**src/rtl/lb_arbiter_if.sv**
```systemverilog
// Bus bundle for lb_arbiter.
// Groups three sets of signals: master A (fixed-timing strobes), master B (req/gnt handshake),
// and the local-bus slave side. It also carries the B-wait statistics.
// The 'slave' modport is the arbiter's view. The 'master' modport is the environment's view:
// both masters plus the local-bus slaves.
interface lb_arbiter_if #(
    parameter int unsigned CW = 16
) ();
    // Master A
    logic          a_strobe;
    logic          a_rd;
    logic [23:0]   a_addr;
    logic [31:0]   a_wdata;
    logic [31:0]   a_rdata;
    logic          a_rvalid;
    // Master B
    logic          b_req;
    logic          b_rd;
    logic [23:0]   b_addr;
    logic [31:0]   b_wdata;
    logic          b_gnt;
    logic [31:0]   b_rdata;
    logic          b_rvalid;
    // Local bus
    logic [23:0]   lb_addr;
    logic          lb_strobe;
    logic          lb_rd;
    logic          lb_write;
    logic [31:0]   lb_wdata;
    logic [31:0]   lb_rdata;
    // Statistics
    logic [CW-1:0] b_wait_max;
    logic          clr_stats;

    modport slave (
        input  a_strobe, a_rd, a_addr, a_wdata,
        output a_rdata, a_rvalid,
        input  b_req, b_rd, b_addr, b_wdata,
        output b_gnt, b_rdata, b_rvalid,
        output lb_addr, lb_strobe, lb_rd, lb_write, lb_wdata,
        input  lb_rdata,
        output b_wait_max,
        input  clr_stats
    );

    modport master (
        output a_strobe, a_rd, a_addr, a_wdata,
        input  a_rdata, a_rvalid,
        output b_req, b_rd, b_addr, b_wdata,
        input  b_gnt, b_rdata, b_rvalid,
        input  lb_addr, lb_strobe, lb_rd, lb_write, lb_wdata,
        output lb_rdata,
        input  b_wait_max,
        output clr_stats
    );
endinterface

```
**src/rtl/lb_arbiter.sv**
```systemverilog
// Two-master local-bus arbiter.
// Master A always wins. Master B is granted when A is idle, but never in two consecutive cycles.
// The winning transaction is registered onto the local bus.
// A tag pipeline of RD_LAT entries routes read data back to the issuing master.
// The longest B request-to-grant wait is tracked in a saturating counter.
// Ports:
//   clk     - single clock
//   reset_n - asynchronous active-low reset
//   bus     - lb_arbiter_if.slave: master A, master B, local bus, statistics
module lb_arbiter #(
    parameter int unsigned RD_LAT = 2,
    parameter int unsigned CW     = 16
) (
    input logic         clk,
    input logic         reset_n,
    lb_arbiter_if.slave bus
);
    localparam logic [CW-1:0] CntMax = {CW{1'b1}};

    logic              a_win, b_win, gnt_q;
    logic              lb_strobe_q, lb_strobe_d, lb_rd_q, lb_rd_d, lb_own_q, lb_own_d;
    logic [23:0]       lb_addr_q, lb_addr_d;
    logic [31:0]       lb_wdata_q, lb_wdata_d;
    logic [RD_LAT-1:0] tag_vld_q, tag_vld_d, tag_own_q, tag_own_d;
    logic              tail_vld, tail_own;
    logic              a_rvalid_q, a_rvalid_d, b_rvalid_q, b_rvalid_d;
    logic [31:0]       a_rdata_q, a_rdata_d, b_rdata_q, b_rdata_d;
    logic [CW-1:0]     cnt_q, cnt_d, wait_max_q, wait_max_d;

    // Arbitration; gnt_q blocks a second grant on a request that is still held after its grant.
    always_comb begin
        a_win = bus.a_strobe;
        b_win = ~bus.a_strobe & bus.b_req & ~gnt_q;
    end

    // Local-bus register: address/rd/wdata hold when idle; owner 1 means master B.
    always_comb begin
        lb_strobe_d = a_win | b_win;
        lb_rd_d     = lb_rd_q;
        lb_addr_d   = lb_addr_q;
        lb_wdata_d  = lb_wdata_q;
        lb_own_d    = lb_own_q;
        if (a_win) begin
            lb_rd_d    = bus.a_rd;
            lb_addr_d  = bus.a_addr;
            lb_wdata_d = bus.a_wdata;
            lb_own_d   = 1'b0;
        end else if (b_win) begin
            lb_rd_d    = bus.b_rd;
            lb_addr_d  = bus.b_addr;
            lb_wdata_d = bus.b_wdata;
            lb_own_d   = 1'b1;
        end
    end

    // Tag pipeline: the tail lines up with lb_rdata being valid for that read.
    always_comb begin
        tag_vld_d    = tag_vld_q;
        tag_own_d    = tag_own_q;
        tag_vld_d[0] = lb_strobe_q & lb_rd_q;
        tag_own_d[0] = lb_own_q;
        for (int i = 1; i < int'(RD_LAT); i++) begin
            tag_vld_d[i] = tag_vld_q[i-1];
            tag_own_d[i] = tag_own_q[i-1];
        end
        tail_vld = tag_vld_q[RD_LAT-1];
        tail_own = tag_own_q[RD_LAT-1];
    end

    always_comb begin
        a_rvalid_d = tail_vld & ~tail_own;
        b_rvalid_d = tail_vld & tail_own;
        a_rdata_d  = a_rvalid_d ? bus.lb_rdata : a_rdata_q;
        b_rdata_d  = b_rvalid_d ? bus.lb_rdata : b_rdata_q;
    end

    // Wait statistics: cnt_q is the number of cycles B has waited before the current cycle.
    always_comb begin
        cnt_d      = cnt_q;
        wait_max_d = wait_max_q;
        if (b_win) begin
            cnt_d = '0;
            if (cnt_q > wait_max_q) begin
                wait_max_d = cnt_q;
            end
        end else if (bus.b_req) begin
            cnt_d = (cnt_q == CntMax) ? cnt_q : cnt_q + 1'b1;
        end else begin
            cnt_d = '0;
        end
        if (bus.clr_stats) begin
            wait_max_d = '0;
        end
    end

    always_ff @(posedge clk or negedge reset_n) begin
        if (!reset_n) begin
            gnt_q       <= 1'b0;
            lb_strobe_q <= 1'b0;
            lb_rd_q     <= 1'b0;
            lb_addr_q   <= '0;
            lb_wdata_q  <= '0;
            lb_own_q    <= 1'b0;
            tag_vld_q   <= '0;
            tag_own_q   <= '0;
            a_rvalid_q  <= 1'b0;
            b_rvalid_q  <= 1'b0;
            a_rdata_q   <= '0;
            b_rdata_q   <= '0;
            cnt_q       <= '0;
            wait_max_q  <= '0;
        end else begin
            gnt_q       <= b_win;
            lb_strobe_q <= lb_strobe_d;
            lb_rd_q     <= lb_rd_d;
            lb_addr_q   <= lb_addr_d;
            lb_wdata_q  <= lb_wdata_d;
            lb_own_q    <= lb_own_d;
            tag_vld_q   <= tag_vld_d;
            tag_own_q   <= tag_own_d;
            a_rvalid_q  <= a_rvalid_d;
            b_rvalid_q  <= b_rvalid_d;
            a_rdata_q   <= a_rdata_d;
            b_rdata_q   <= b_rdata_d;
            cnt_q       <= cnt_d;
            wait_max_q  <= wait_max_d;
        end
    end

    assign bus.b_gnt      = b_win;
    assign bus.lb_strobe  = lb_strobe_q;
    assign bus.lb_rd      = lb_rd_q;
    assign bus.lb_write   = lb_strobe_q & ~lb_rd_q;
    assign bus.lb_addr    = lb_addr_q;
    assign bus.lb_wdata   = lb_wdata_q;
    assign bus.a_rdata    = a_rdata_q;
    assign bus.a_rvalid   = a_rvalid_q;
    assign bus.b_rdata    = b_rdata_q;
    assign bus.b_rvalid   = b_rvalid_q;
    assign bus.b_wait_max = wait_max_q;
endmodule

```
**src/flat_wrapper.sv**
```systemverilog
// flat-port wrapper written by rule: the top's interface ports become plain ports
module lb_arbiter_flat 
#(
    parameter int unsigned RD_LAT = 2,
    parameter int unsigned CW     = 16
)
  (clk, reset_n, bus_a_strobe, bus_a_rd, bus_a_addr, bus_a_wdata, bus_a_rdata, bus_a_rvalid, bus_b_req, bus_b_rd, bus_b_addr, bus_b_wdata, bus_b_gnt, bus_b_rdata, bus_b_rvalid, bus_lb_addr, bus_lb_strobe, bus_lb_rd, bus_lb_write, bus_lb_wdata, bus_lb_rdata, bus_b_wait_max, bus_clr_stats);
  lb_arbiter_if #(.CW(CW)) bus_i ();
  input logic clk;
  input logic reset_n;
  input wire logic [$bits(bus_i.a_strobe)-1:0] bus_a_strobe;
  input wire logic [$bits(bus_i.a_rd)-1:0] bus_a_rd;
  input wire logic [$bits(bus_i.a_addr)-1:0] bus_a_addr;
  input wire logic [$bits(bus_i.a_wdata)-1:0] bus_a_wdata;
  output wire logic [$bits(bus_i.a_rdata)-1:0] bus_a_rdata;
  output wire logic [$bits(bus_i.a_rvalid)-1:0] bus_a_rvalid;
  input wire logic [$bits(bus_i.b_req)-1:0] bus_b_req;
  input wire logic [$bits(bus_i.b_rd)-1:0] bus_b_rd;
  input wire logic [$bits(bus_i.b_addr)-1:0] bus_b_addr;
  input wire logic [$bits(bus_i.b_wdata)-1:0] bus_b_wdata;
  output wire logic [$bits(bus_i.b_gnt)-1:0] bus_b_gnt;
  output wire logic [$bits(bus_i.b_rdata)-1:0] bus_b_rdata;
  output wire logic [$bits(bus_i.b_rvalid)-1:0] bus_b_rvalid;
  output wire logic [$bits(bus_i.lb_addr)-1:0] bus_lb_addr;
  output wire logic [$bits(bus_i.lb_strobe)-1:0] bus_lb_strobe;
  output wire logic [$bits(bus_i.lb_rd)-1:0] bus_lb_rd;
  output wire logic [$bits(bus_i.lb_write)-1:0] bus_lb_write;
  output wire logic [$bits(bus_i.lb_wdata)-1:0] bus_lb_wdata;
  input wire logic [$bits(bus_i.lb_rdata)-1:0] bus_lb_rdata;
  output wire logic [$bits(bus_i.b_wait_max)-1:0] bus_b_wait_max;
  input wire logic [$bits(bus_i.clr_stats)-1:0] bus_clr_stats;
  assign bus_i.a_strobe = bus_a_strobe;
  assign bus_i.a_rd = bus_a_rd;
  assign bus_i.a_addr = bus_a_addr;
  assign bus_i.a_wdata = bus_a_wdata;
  assign bus_a_rdata = bus_i.a_rdata;
  assign bus_a_rvalid = bus_i.a_rvalid;
  assign bus_i.b_req = bus_b_req;
  assign bus_i.b_rd = bus_b_rd;
  assign bus_i.b_addr = bus_b_addr;
  assign bus_i.b_wdata = bus_b_wdata;
  assign bus_b_gnt = bus_i.b_gnt;
  assign bus_b_rdata = bus_i.b_rdata;
  assign bus_b_rvalid = bus_i.b_rvalid;
  assign bus_lb_addr = bus_i.lb_addr;
  assign bus_lb_strobe = bus_i.lb_strobe;
  assign bus_lb_rd = bus_i.lb_rd;
  assign bus_lb_write = bus_i.lb_write;
  assign bus_lb_wdata = bus_i.lb_wdata;
  assign bus_i.lb_rdata = bus_lb_rdata;
  assign bus_b_wait_max = bus_i.b_wait_max;
  assign bus_i.clr_stats = bus_clr_stats;
  lb_arbiter #(.RD_LAT(RD_LAT), .CW(CW)) u_core (.clk(clk), .reset_n(reset_n), .bus(bus_i));
endmodule
```
**config.mk**
```make
export PLATFORM = ihp-sg13g2
export DESIGN_NAME = lb_arbiter_flat
export DESIGN_NICKNAME = d
export VERILOG_FILES = /design/src/rtl/lb_arbiter_if.sv /design/src/rtl/lb_arbiter.sv /design/src/flat_wrapper.sv
export SDC_FILE = /design/constraint.sdc
export NUM_CORES = 1
export LEC_CHECK = 0
export BUFFER_PORTS_ARGS = -buffer_cell sg13g2_buf_2
export CORE_MARGIN = 22
export CORE_UTILIZATION = 51
export DETAILED_ROUTE_END_ITERATION = 10
export GPL_TIMING_DRIVEN = 0
export PLACE_DENSITY_LB_ADDON = 0.15
export SLEW_MARGIN = 20
export SYNTH_ARGS = -nofsm -noshare
export SYNTH_HDL_FRONTEND = slang
export SYNTH_SLANG_ARGS = --single-unit
```
**constraint.sdc**
```tcl
create_clock -name clk -period 1.9 [get_ports clk]
set_clock_uncertainty 0.15 [all_clocks]
set_input_delay 0.095 -clock clk [delete_from_list [all_inputs] [get_ports clk]]
set_output_delay 0.095 -clock clk [all_outputs]
set_load 0.05 [all_outputs]
```
==> key figures, run 1 <==
Drt
  – DRT Pass-1 Iters: 4
  – WL final: 41.7 mm
  – WL/cell: 33.7 um
  – Drt first-iter violations: 521
  – ANT nets after route: 0
  – Vias: 7360
  – DRC viols: 0
  – Via-to-Cell Ratio: 5.94

Worst setup path
  – Worst Path Arrival: 1870 ps
  – Crit path max fanout: 8
  – Worst r2r src: u_core.cnt_q[7]$_DFFE_PN0P_
  – Cells along the critical path: buf_1, buf_1, buf_1, buf_1, buf_1, buf_1, a21oi_1, dlygate4sd3_1, o21ai_1
  – Crit. End Element: flip-flop
  – CP most frequent cell: buf_1
  – Worst Setup SP: bus_a_strobe
  – Setup CP Type: input port to flip-flop
  – CP max stage cell: dlygate4sd3_1
  – CP Launch Type: input port
  – Worst EP required: 1980 ps
  – Crit-path max cell delay: 410 ps

Power and ir drop
  – Peak VDD IR: 13.4 mV
  – Net Sw Power: 2.88 mW
  – Register share of total power: 47.7%
  – Static Leak: 549 nW
  – Clk pwr share: 31.8%
  – Cell Pwr Density: 563 nW/um2
  – Logic pwr share: 20.6%
  – Pint: 8.67 mW
  – Switching share of power: 24.9%

Layout
  – FILL cells: 916
  – Share of layout cells above drive strength 1: 29.4%
  – Total Nets Final: 1391
  – Final Instance Area: 20500 um2
  – Layout Area Growth over Synthesis: 52.5%
  – N_diodes: 0

STA
  – Max-slew violations: 0
  – # setup viols final: 0
  – Final period util: 94.3%
  – RSZ-0062 raised after global routing: no
  – Period minus WS final: 1790 ps
  – Max-fanout violation count: 1
  – Final hold violations: 0
  – Relative slew slack: 89.4%
  – F_max: 558 MHz
  – Worst slew pin tran: 265 ps
  – Setup TNS: 0 ps

GRT
  – Vias in the first global route: 7449
  – Largest net degree at the start of global routing: 17
  – Total Routing Usage GR: 12.9%
  – First-pass GRT wire length: 60.6 mm
  – Initial antenna violation count: 0
  – Grt ovf: 0

Floorplan
  – Top Ports: 293
  – Core footprint: 25800 um2
  – Initial Util: 52.3%
  – Die Y-Extent: 206 um
  – Total Die Area: 42600 um2
  – # Taps: 0
  – # rows: 42
  – Die width: 206 um

Worst hold path
  – Worst Hold Launch: u_core.tag_own_q[0]$_DFF_PN0_
  – Hold Crit Class: flip-flop to flip-flop

Flow run
  – Max_cap viols: 0

Placed design
  – Gpl congestion: 0.607
  – IO Port Bufs: 290
  – Cell Area, Placed: 16600 um2
  – HPWL after DPL: 28.2 mm

Yosys
  – Main synth FF type: dfrbpq_1
  – Register bit total from synthesis: 162
  – Synthesized Nets: 836
  – Synthesis Warnings: 1
  – Mean Syn Cell Area: 19.7 um2
  – Mapped Area: 13500 um2
  – Synth cell types: 29
  – Sequential area share after synthesis: 58.9%
  – Post-Synthesis Cells: 685

Clocking
  – CTS tree: built
  – Worst-Skew Late Latency: 370 ps
  – Clock root cell: buf_8
  – H-tree depth: 5
  – Clock Path Buffers: 3
  – # clock sinks: 162
  – Total CTS buffers: 49
  – CTS clk-pin slew, worst paths: 30 ps

Status
  – Failing checks: max-fanout violations
  – Outcome: complete, but fails checks
final timing paths:
check                                                        end  slack (ps)  cells past startpoint
setup / recovery              u_core.bus.lb_addr[11]$_DFFE_PN0P_         110                      9
hold / removal                     u_core.tag_own_q[1]$_DFF_PN0_          40                      0
setup reg to reg           u_core.bus.b_wait_max[13]$_DFFE_PN0P_         130                     10
hold reg to reg                    u_core.tag_own_q[1]$_DFF_PN0_          40                      0
max in group asynchronous     u_core.bus.lb_addr[22]$_DFFE_PN0P_         650                      6
min in group asynchronous     u_core.bus.b_rdata[16]$_DFFE_PN0P_         100                      3
worst max-delay path, delay by kind of cell:
family,cells,cell delay [ps]
AOI/OAI and AO/OA,2,230
buffers and inverters,7,1530
cells in the final DEF, fill, tap and decap left out, drive strengths merged:
cell type	n
a21o	1
a21oi	65
a221oi	6
and2	3
and3	2
and4	3
buf	457
dfrbpq	162
dlygate4sd3	148
inv	13
mux2	80
nand2	67
nand2b	8
nand3	8
nand3b	1
nand4	4
nor2	29
nor2b	90
nor3	8
nor4	1
o21ai	65
xnor2	12
xor2	7
timing repair:
action	CTS	global route
endpoints found under the hold margin	135	0
setup endpoints to repair	8	14
hold buffers	148	0
resized for setup	2	5
pin swaps	1	4
setup buffers	1	1
per-layer routing:
| layer | routed length (um) | vias up | GRT usage [%] |
|---|---|---|---|
| Metal4 | 2340 | 0 | 1.28 |
| Metal3 | 17000 | 281 | 18.2 |
| Metal5 | 0 | - | 0 |
| Metal2 | 22400 | 3530 | 34.1 |
| Metal1 | - | 3549 | - |
per-stage QoR:
stage	worst slack, ps	util (%)	instances	hold WS [ps]	power, mW
after global routing	8.25	79.7	1240	28.2	11.9
after global placement	-562	62.5	975	35.2	7.56
after detailed placement	-108	64.3	1039	35.5	7.61
after CTS	20.5	79.6	1239	24.7	11.5
final	108	79.7	1240	36.5	11.6
after floorplan	173	-	685	33.6	6.80
layout make-up:
type | instances | area (um2) | share of cell area [%]
plain buffers | 52 | 535 | 2.61
clock buffers | 49 | 1500 | 7.33
clock inverters | 2 | 10.9 | 0.0530
inverters | 11 | 59.9 | 0.292
multi-input cells | 460 | 4940 | 24.0
flip-flops and latches | 162 | 7940 | 38.7
repair buffers | 504 | 5540 | 27.0
registers in the layout, summed over array words and instances, names as in the netlist:
register and cells:
u_core.bus.lb_wdata 32, u_core.bus.lb_addr 24, u_core.bus.b_rdata 32, u_core.bus.a_rvalid 1
u_core.bus.lb_rd 1, u_core.bus.b_rvalid 1, u_core.tag_vld_q 2, u_core.bus.lb_strobe 1
u_core.tag_own_q 2, u_core.bus.b_wait_max 16, u_core.lb_own_q 1, u_core.gnt_q 1
u_core.bus.a_rdata 32, u_core.cnt_q 16
cells by family (layout without fill, tap and decap cells):
logic type / count (synthesis) / after routing / share of synthesized area (%)
flops: 162 / 162 / 58.9
compound gates: 137 / 137 / 9.50
buf+inv: 63 / 618 / 4.42
mux: 80 / 80 / 10.9
simple gates: 224 / 224 / 14.2
xor+xnor: 19 / 19 / 2.05
power groups by stage:
| stage | combinational (mW) | sequential (mW) | clock, mW |
|---|---|---|---|
| after CTS | 2.34 | 5.48 | 3.65 |
| final | 2.38 | 5.51 | 3.67 |
| after detailed placement | 2.10 | 5.51 | 0 |
| after global placement | 2.05 | 5.50 | 0 |
| after global routing | 2.48 | 5.53 | 3.84 |
| after floorplan | 0.438 | 6.36 | 0 |
cells in the mapped netlist (7+ instances only):
master	n	area share, %
a21oi_1	65	4.4
nor2b_1	89	6.0
nand3_1	8	0.54
xnor2_1	12	1.3
nor3_1	7	0.47
buf_1	40	2.2
inv_1	11	0.44
nand2_1	67	3.6
nand2b_1	8	0.54
xor2_1	7	0.75
dfrbpq_1	162	59
o21ai_1	65	4.4
nor2_1	29	1.6
mux2_1	74	10
(Power assumes the default switching activity.)
==> run 2: changes to the inputs <==
==> constraint.sdc (replaced) <==
create_clock -name clk -period 1.9 [get_ports clk]
set_clock_uncertainty 0.15 [all_clocks]
set_input_delay 0.285 -clock clk [delete_from_list [all_inputs] [get_ports clk]]
set_output_delay 0.285 -clock clk [all_outputs]
set_load 0.05 [all_outputs]
==> run 2 against run 1 <==
The run still ends with max-fanout violations unresolved. Count of clock-buffer cells in the layout did not move. Hold slack got worse by 15 ps. Via count fell by 5.1%. Highest routed layer unchanged. Total power fell by 1.1%. Sequential cell count did not move. Largest cell class unchanged. Largest power group unchanged.
==> key figures, run 2 (synthesis gave the netlist of run 1 again) <==
Floorplan
  – # Taps: 0
  – Core footprint: 25800 um2
  – Die width: 206 um
  – Initial Util: 52.3%
  – Die Y-Extent: 206 um
  – Total Die Area: 42600 um2
  – Top Ports: 293
  – # rows: 42

Worst setup path
  – Worst Path Arrival: 1880 ps
  – Worst r2r src: u_core.cnt_q[7]$_DFFE_PN0P_
  – Cells along the critical path: buf_1, buf_2, buf_1, buf_1, buf_1, buf_1, a21oi_1, dlygate4sd3_1, o21ai_1
  – Crit-path max cell delay: 410 ps
  – Worst EP required: 1990 ps
  – CP max stage cell: dlygate4sd3_1
  – CP Launch Type: input port
  – R2R Path End: u_core.bus.b_wait_max[13]$_DFFE_PN0P_
  – CP most frequent cell: buf_1
  – Setup CP Type: input port to flip-flop
  – Crit. End Element: flip-flop
  – Crit path max fanout: 8
  – Worst Setup SP: bus_a_strobe
  – R2r setup slk: 130 ps
  – Worst R2R Path Depth: 10

STA
  – Max-fanout violation count: 1
  – # setup viols final: 0
  – Final hold violations: 0
  – Worst slew pin tran: 279 ps
  – RSZ-0062 raised after global routing: no
  – Relative slew slack: 88.9%
  – Final Worst Setup Slack: 107 ps
  – Final period util: 94.4%
  – Max-slew violations: 0
  – Period minus WS final: 1790 ps
  – F_max: 558 MHz

Layout
  – N_diodes: 0
  – Total Nets Final: 1337
  – Share of layout cells above drive strength 1: 30.9%
  – Commonest non-fill, non-tap cell in the layout: buf_2
  – Highest-count cells in the layout ignoring fill and taps: buf_2, dfrbpq_1, buf_1
  – Layout Area Growth over Synthesis: 46.0%
  – Fin cells: 1186

Drt
  – Via-to-Cell Ratio: 5.89
  – DRC viols: 0
  – Vias: 6985
  – ANT nets after route: 0
  – Routed wl Metal4: 1.68 mm
  – DR WL Metal3: 16.6 mm
  – DRT Pass-1 Iters: 4
  – Drt first-iter violations: 478
  – WL/cell: 33.5 um
  – Metal2 Wirelength: 21.5 mm
  – WL final: 39.8 mm

Status
  – Failing checks: max-fanout violations
  – Outcome: complete, but fails checks

Clocking
  – H-tree depth: 5
  – Clock Path Buffers: 3
  – Worst-Skew Late Latency: 370 ps
  – # clock sinks: 162
  – Clock root cell: buf_8
  – Total CTS buffers: 49
  – CTS clk-pin slew, worst paths: 30 ps
  – CTS tree: built

Power and ir drop
  – Overall power: 11.4 mW
  – Static Leak: 576 nW
  – Cell Pwr Density: 582 nW/um2
  – Peak VDD IR: 20.8 mV

GRT
  – Total Routing Usage GR: 12.2%
  – Grt ovf: 0
  – Initial antenna violation count: 0
  – First-pass GRT wire length: 57.3 mm
  – Vias in the first global route: 7088
  – Largest net degree at the start of global routing: 17

Placed design
  – HPWL after DPL: 28.2 mm
  – Worst slack, placed: -129 ps
  – Gpl congestion: 0.607
  – IO Port Bufs: 290
  – Cell total after placement: 1039

Worst hold path
  – Hold Crit Class: input port to flip-flop
  – Worst Hold Launch: bus_b_addr[17]
  – Hold Path End: u_core.bus.lb_addr[17]$_DFFE_PN0P_
  – Hold Path Stages: 4

Flow run
  – Max_cap viols: 0
-- run 2: per-layer routing --
metal / track usage, % / up-vias / part of all wire (%)
Metal5: 0 / - / 0
Metal4: 0.461 / 0 / 4.2
Metal3: 17.7 / 215 / 42
Metal2: 32.5 / 3325 / 54
Metal1: - / 3445 / -
-- run 2: per-stage QoR --
| stage | setup TNS [ps] | hold WS (ps) | utilization (%) | instance area, um2 |
|---|---|---|---|---|
| after floorplan | 0 | 33.6 | - | 13500 |
| after detailed placement | -4030 | 35.5 | 64.3 | 16600 |
| after CTS | 0 | 0.706 | 76.1 | 19600 |
| after global placement | -113590 | 35.2 | 62.5 | 16100 |
| final | 0 | 21.1 | 76.3 | 19700 |
| after global routing | 0 | 6.68 | 76.3 | 19700 |
-- run 2: area by class of cell --
cell class	instances	area (um2)
timing repair buffer	450	4670
clock buffer	49	1500
fill	1015	6100
sequential	162	7940
buffer	52	535
multi-input combinational	460	4940
inverter	11	59.9
clock inverter	2	10.9
-- run 2: what timing repair did --
item	4_1_cts	5_1_grt
endpoints found under the setup margin	8	46
gates cloned	0	0
setup buffers	1	1
pin swaps	1	4
endpoints found under the hold margin	117	1
gates resized for setup	2	7
hold buffers	93	1
-- run 2: worst max-delay path, delay by kind of cell --
kind                   cells  cell delay, ps
buffers and inverters      7            1420
AOI/OAI and AO/OA          2             180
-- run 2: power breakdown --
part           total, mW  internal [mW]  switching [mW]
Combinational       2.28          0.802            1.48
Clock               3.66           2.50            1.16
Sequential          5.50           5.29           0.208
-- run 2: worst max-delay path by stage --
stage                                                  to  slack (ps)  cells after the start
floorplan            u_core.bus.b_wait_max[3]$_DFFE_PN0P_         170                      8
global placement        u_core.bus.lb_addr[8]$_DFFE_PN0P_        -750                      1
detailed placement  u_core.bus.b_wait_max[11]$_DFFE_PN0P_        -130                      9
CTS                  u_core.bus.b_wait_max[1]$_DFFE_PN0P_          20                      9
global route           u_core.bus.lb_addr[10]$_DFFE_PN0P_          10                      9
finish                 u_core.bus.lb_addr[10]$_DFFE_PN0P_         110                      9
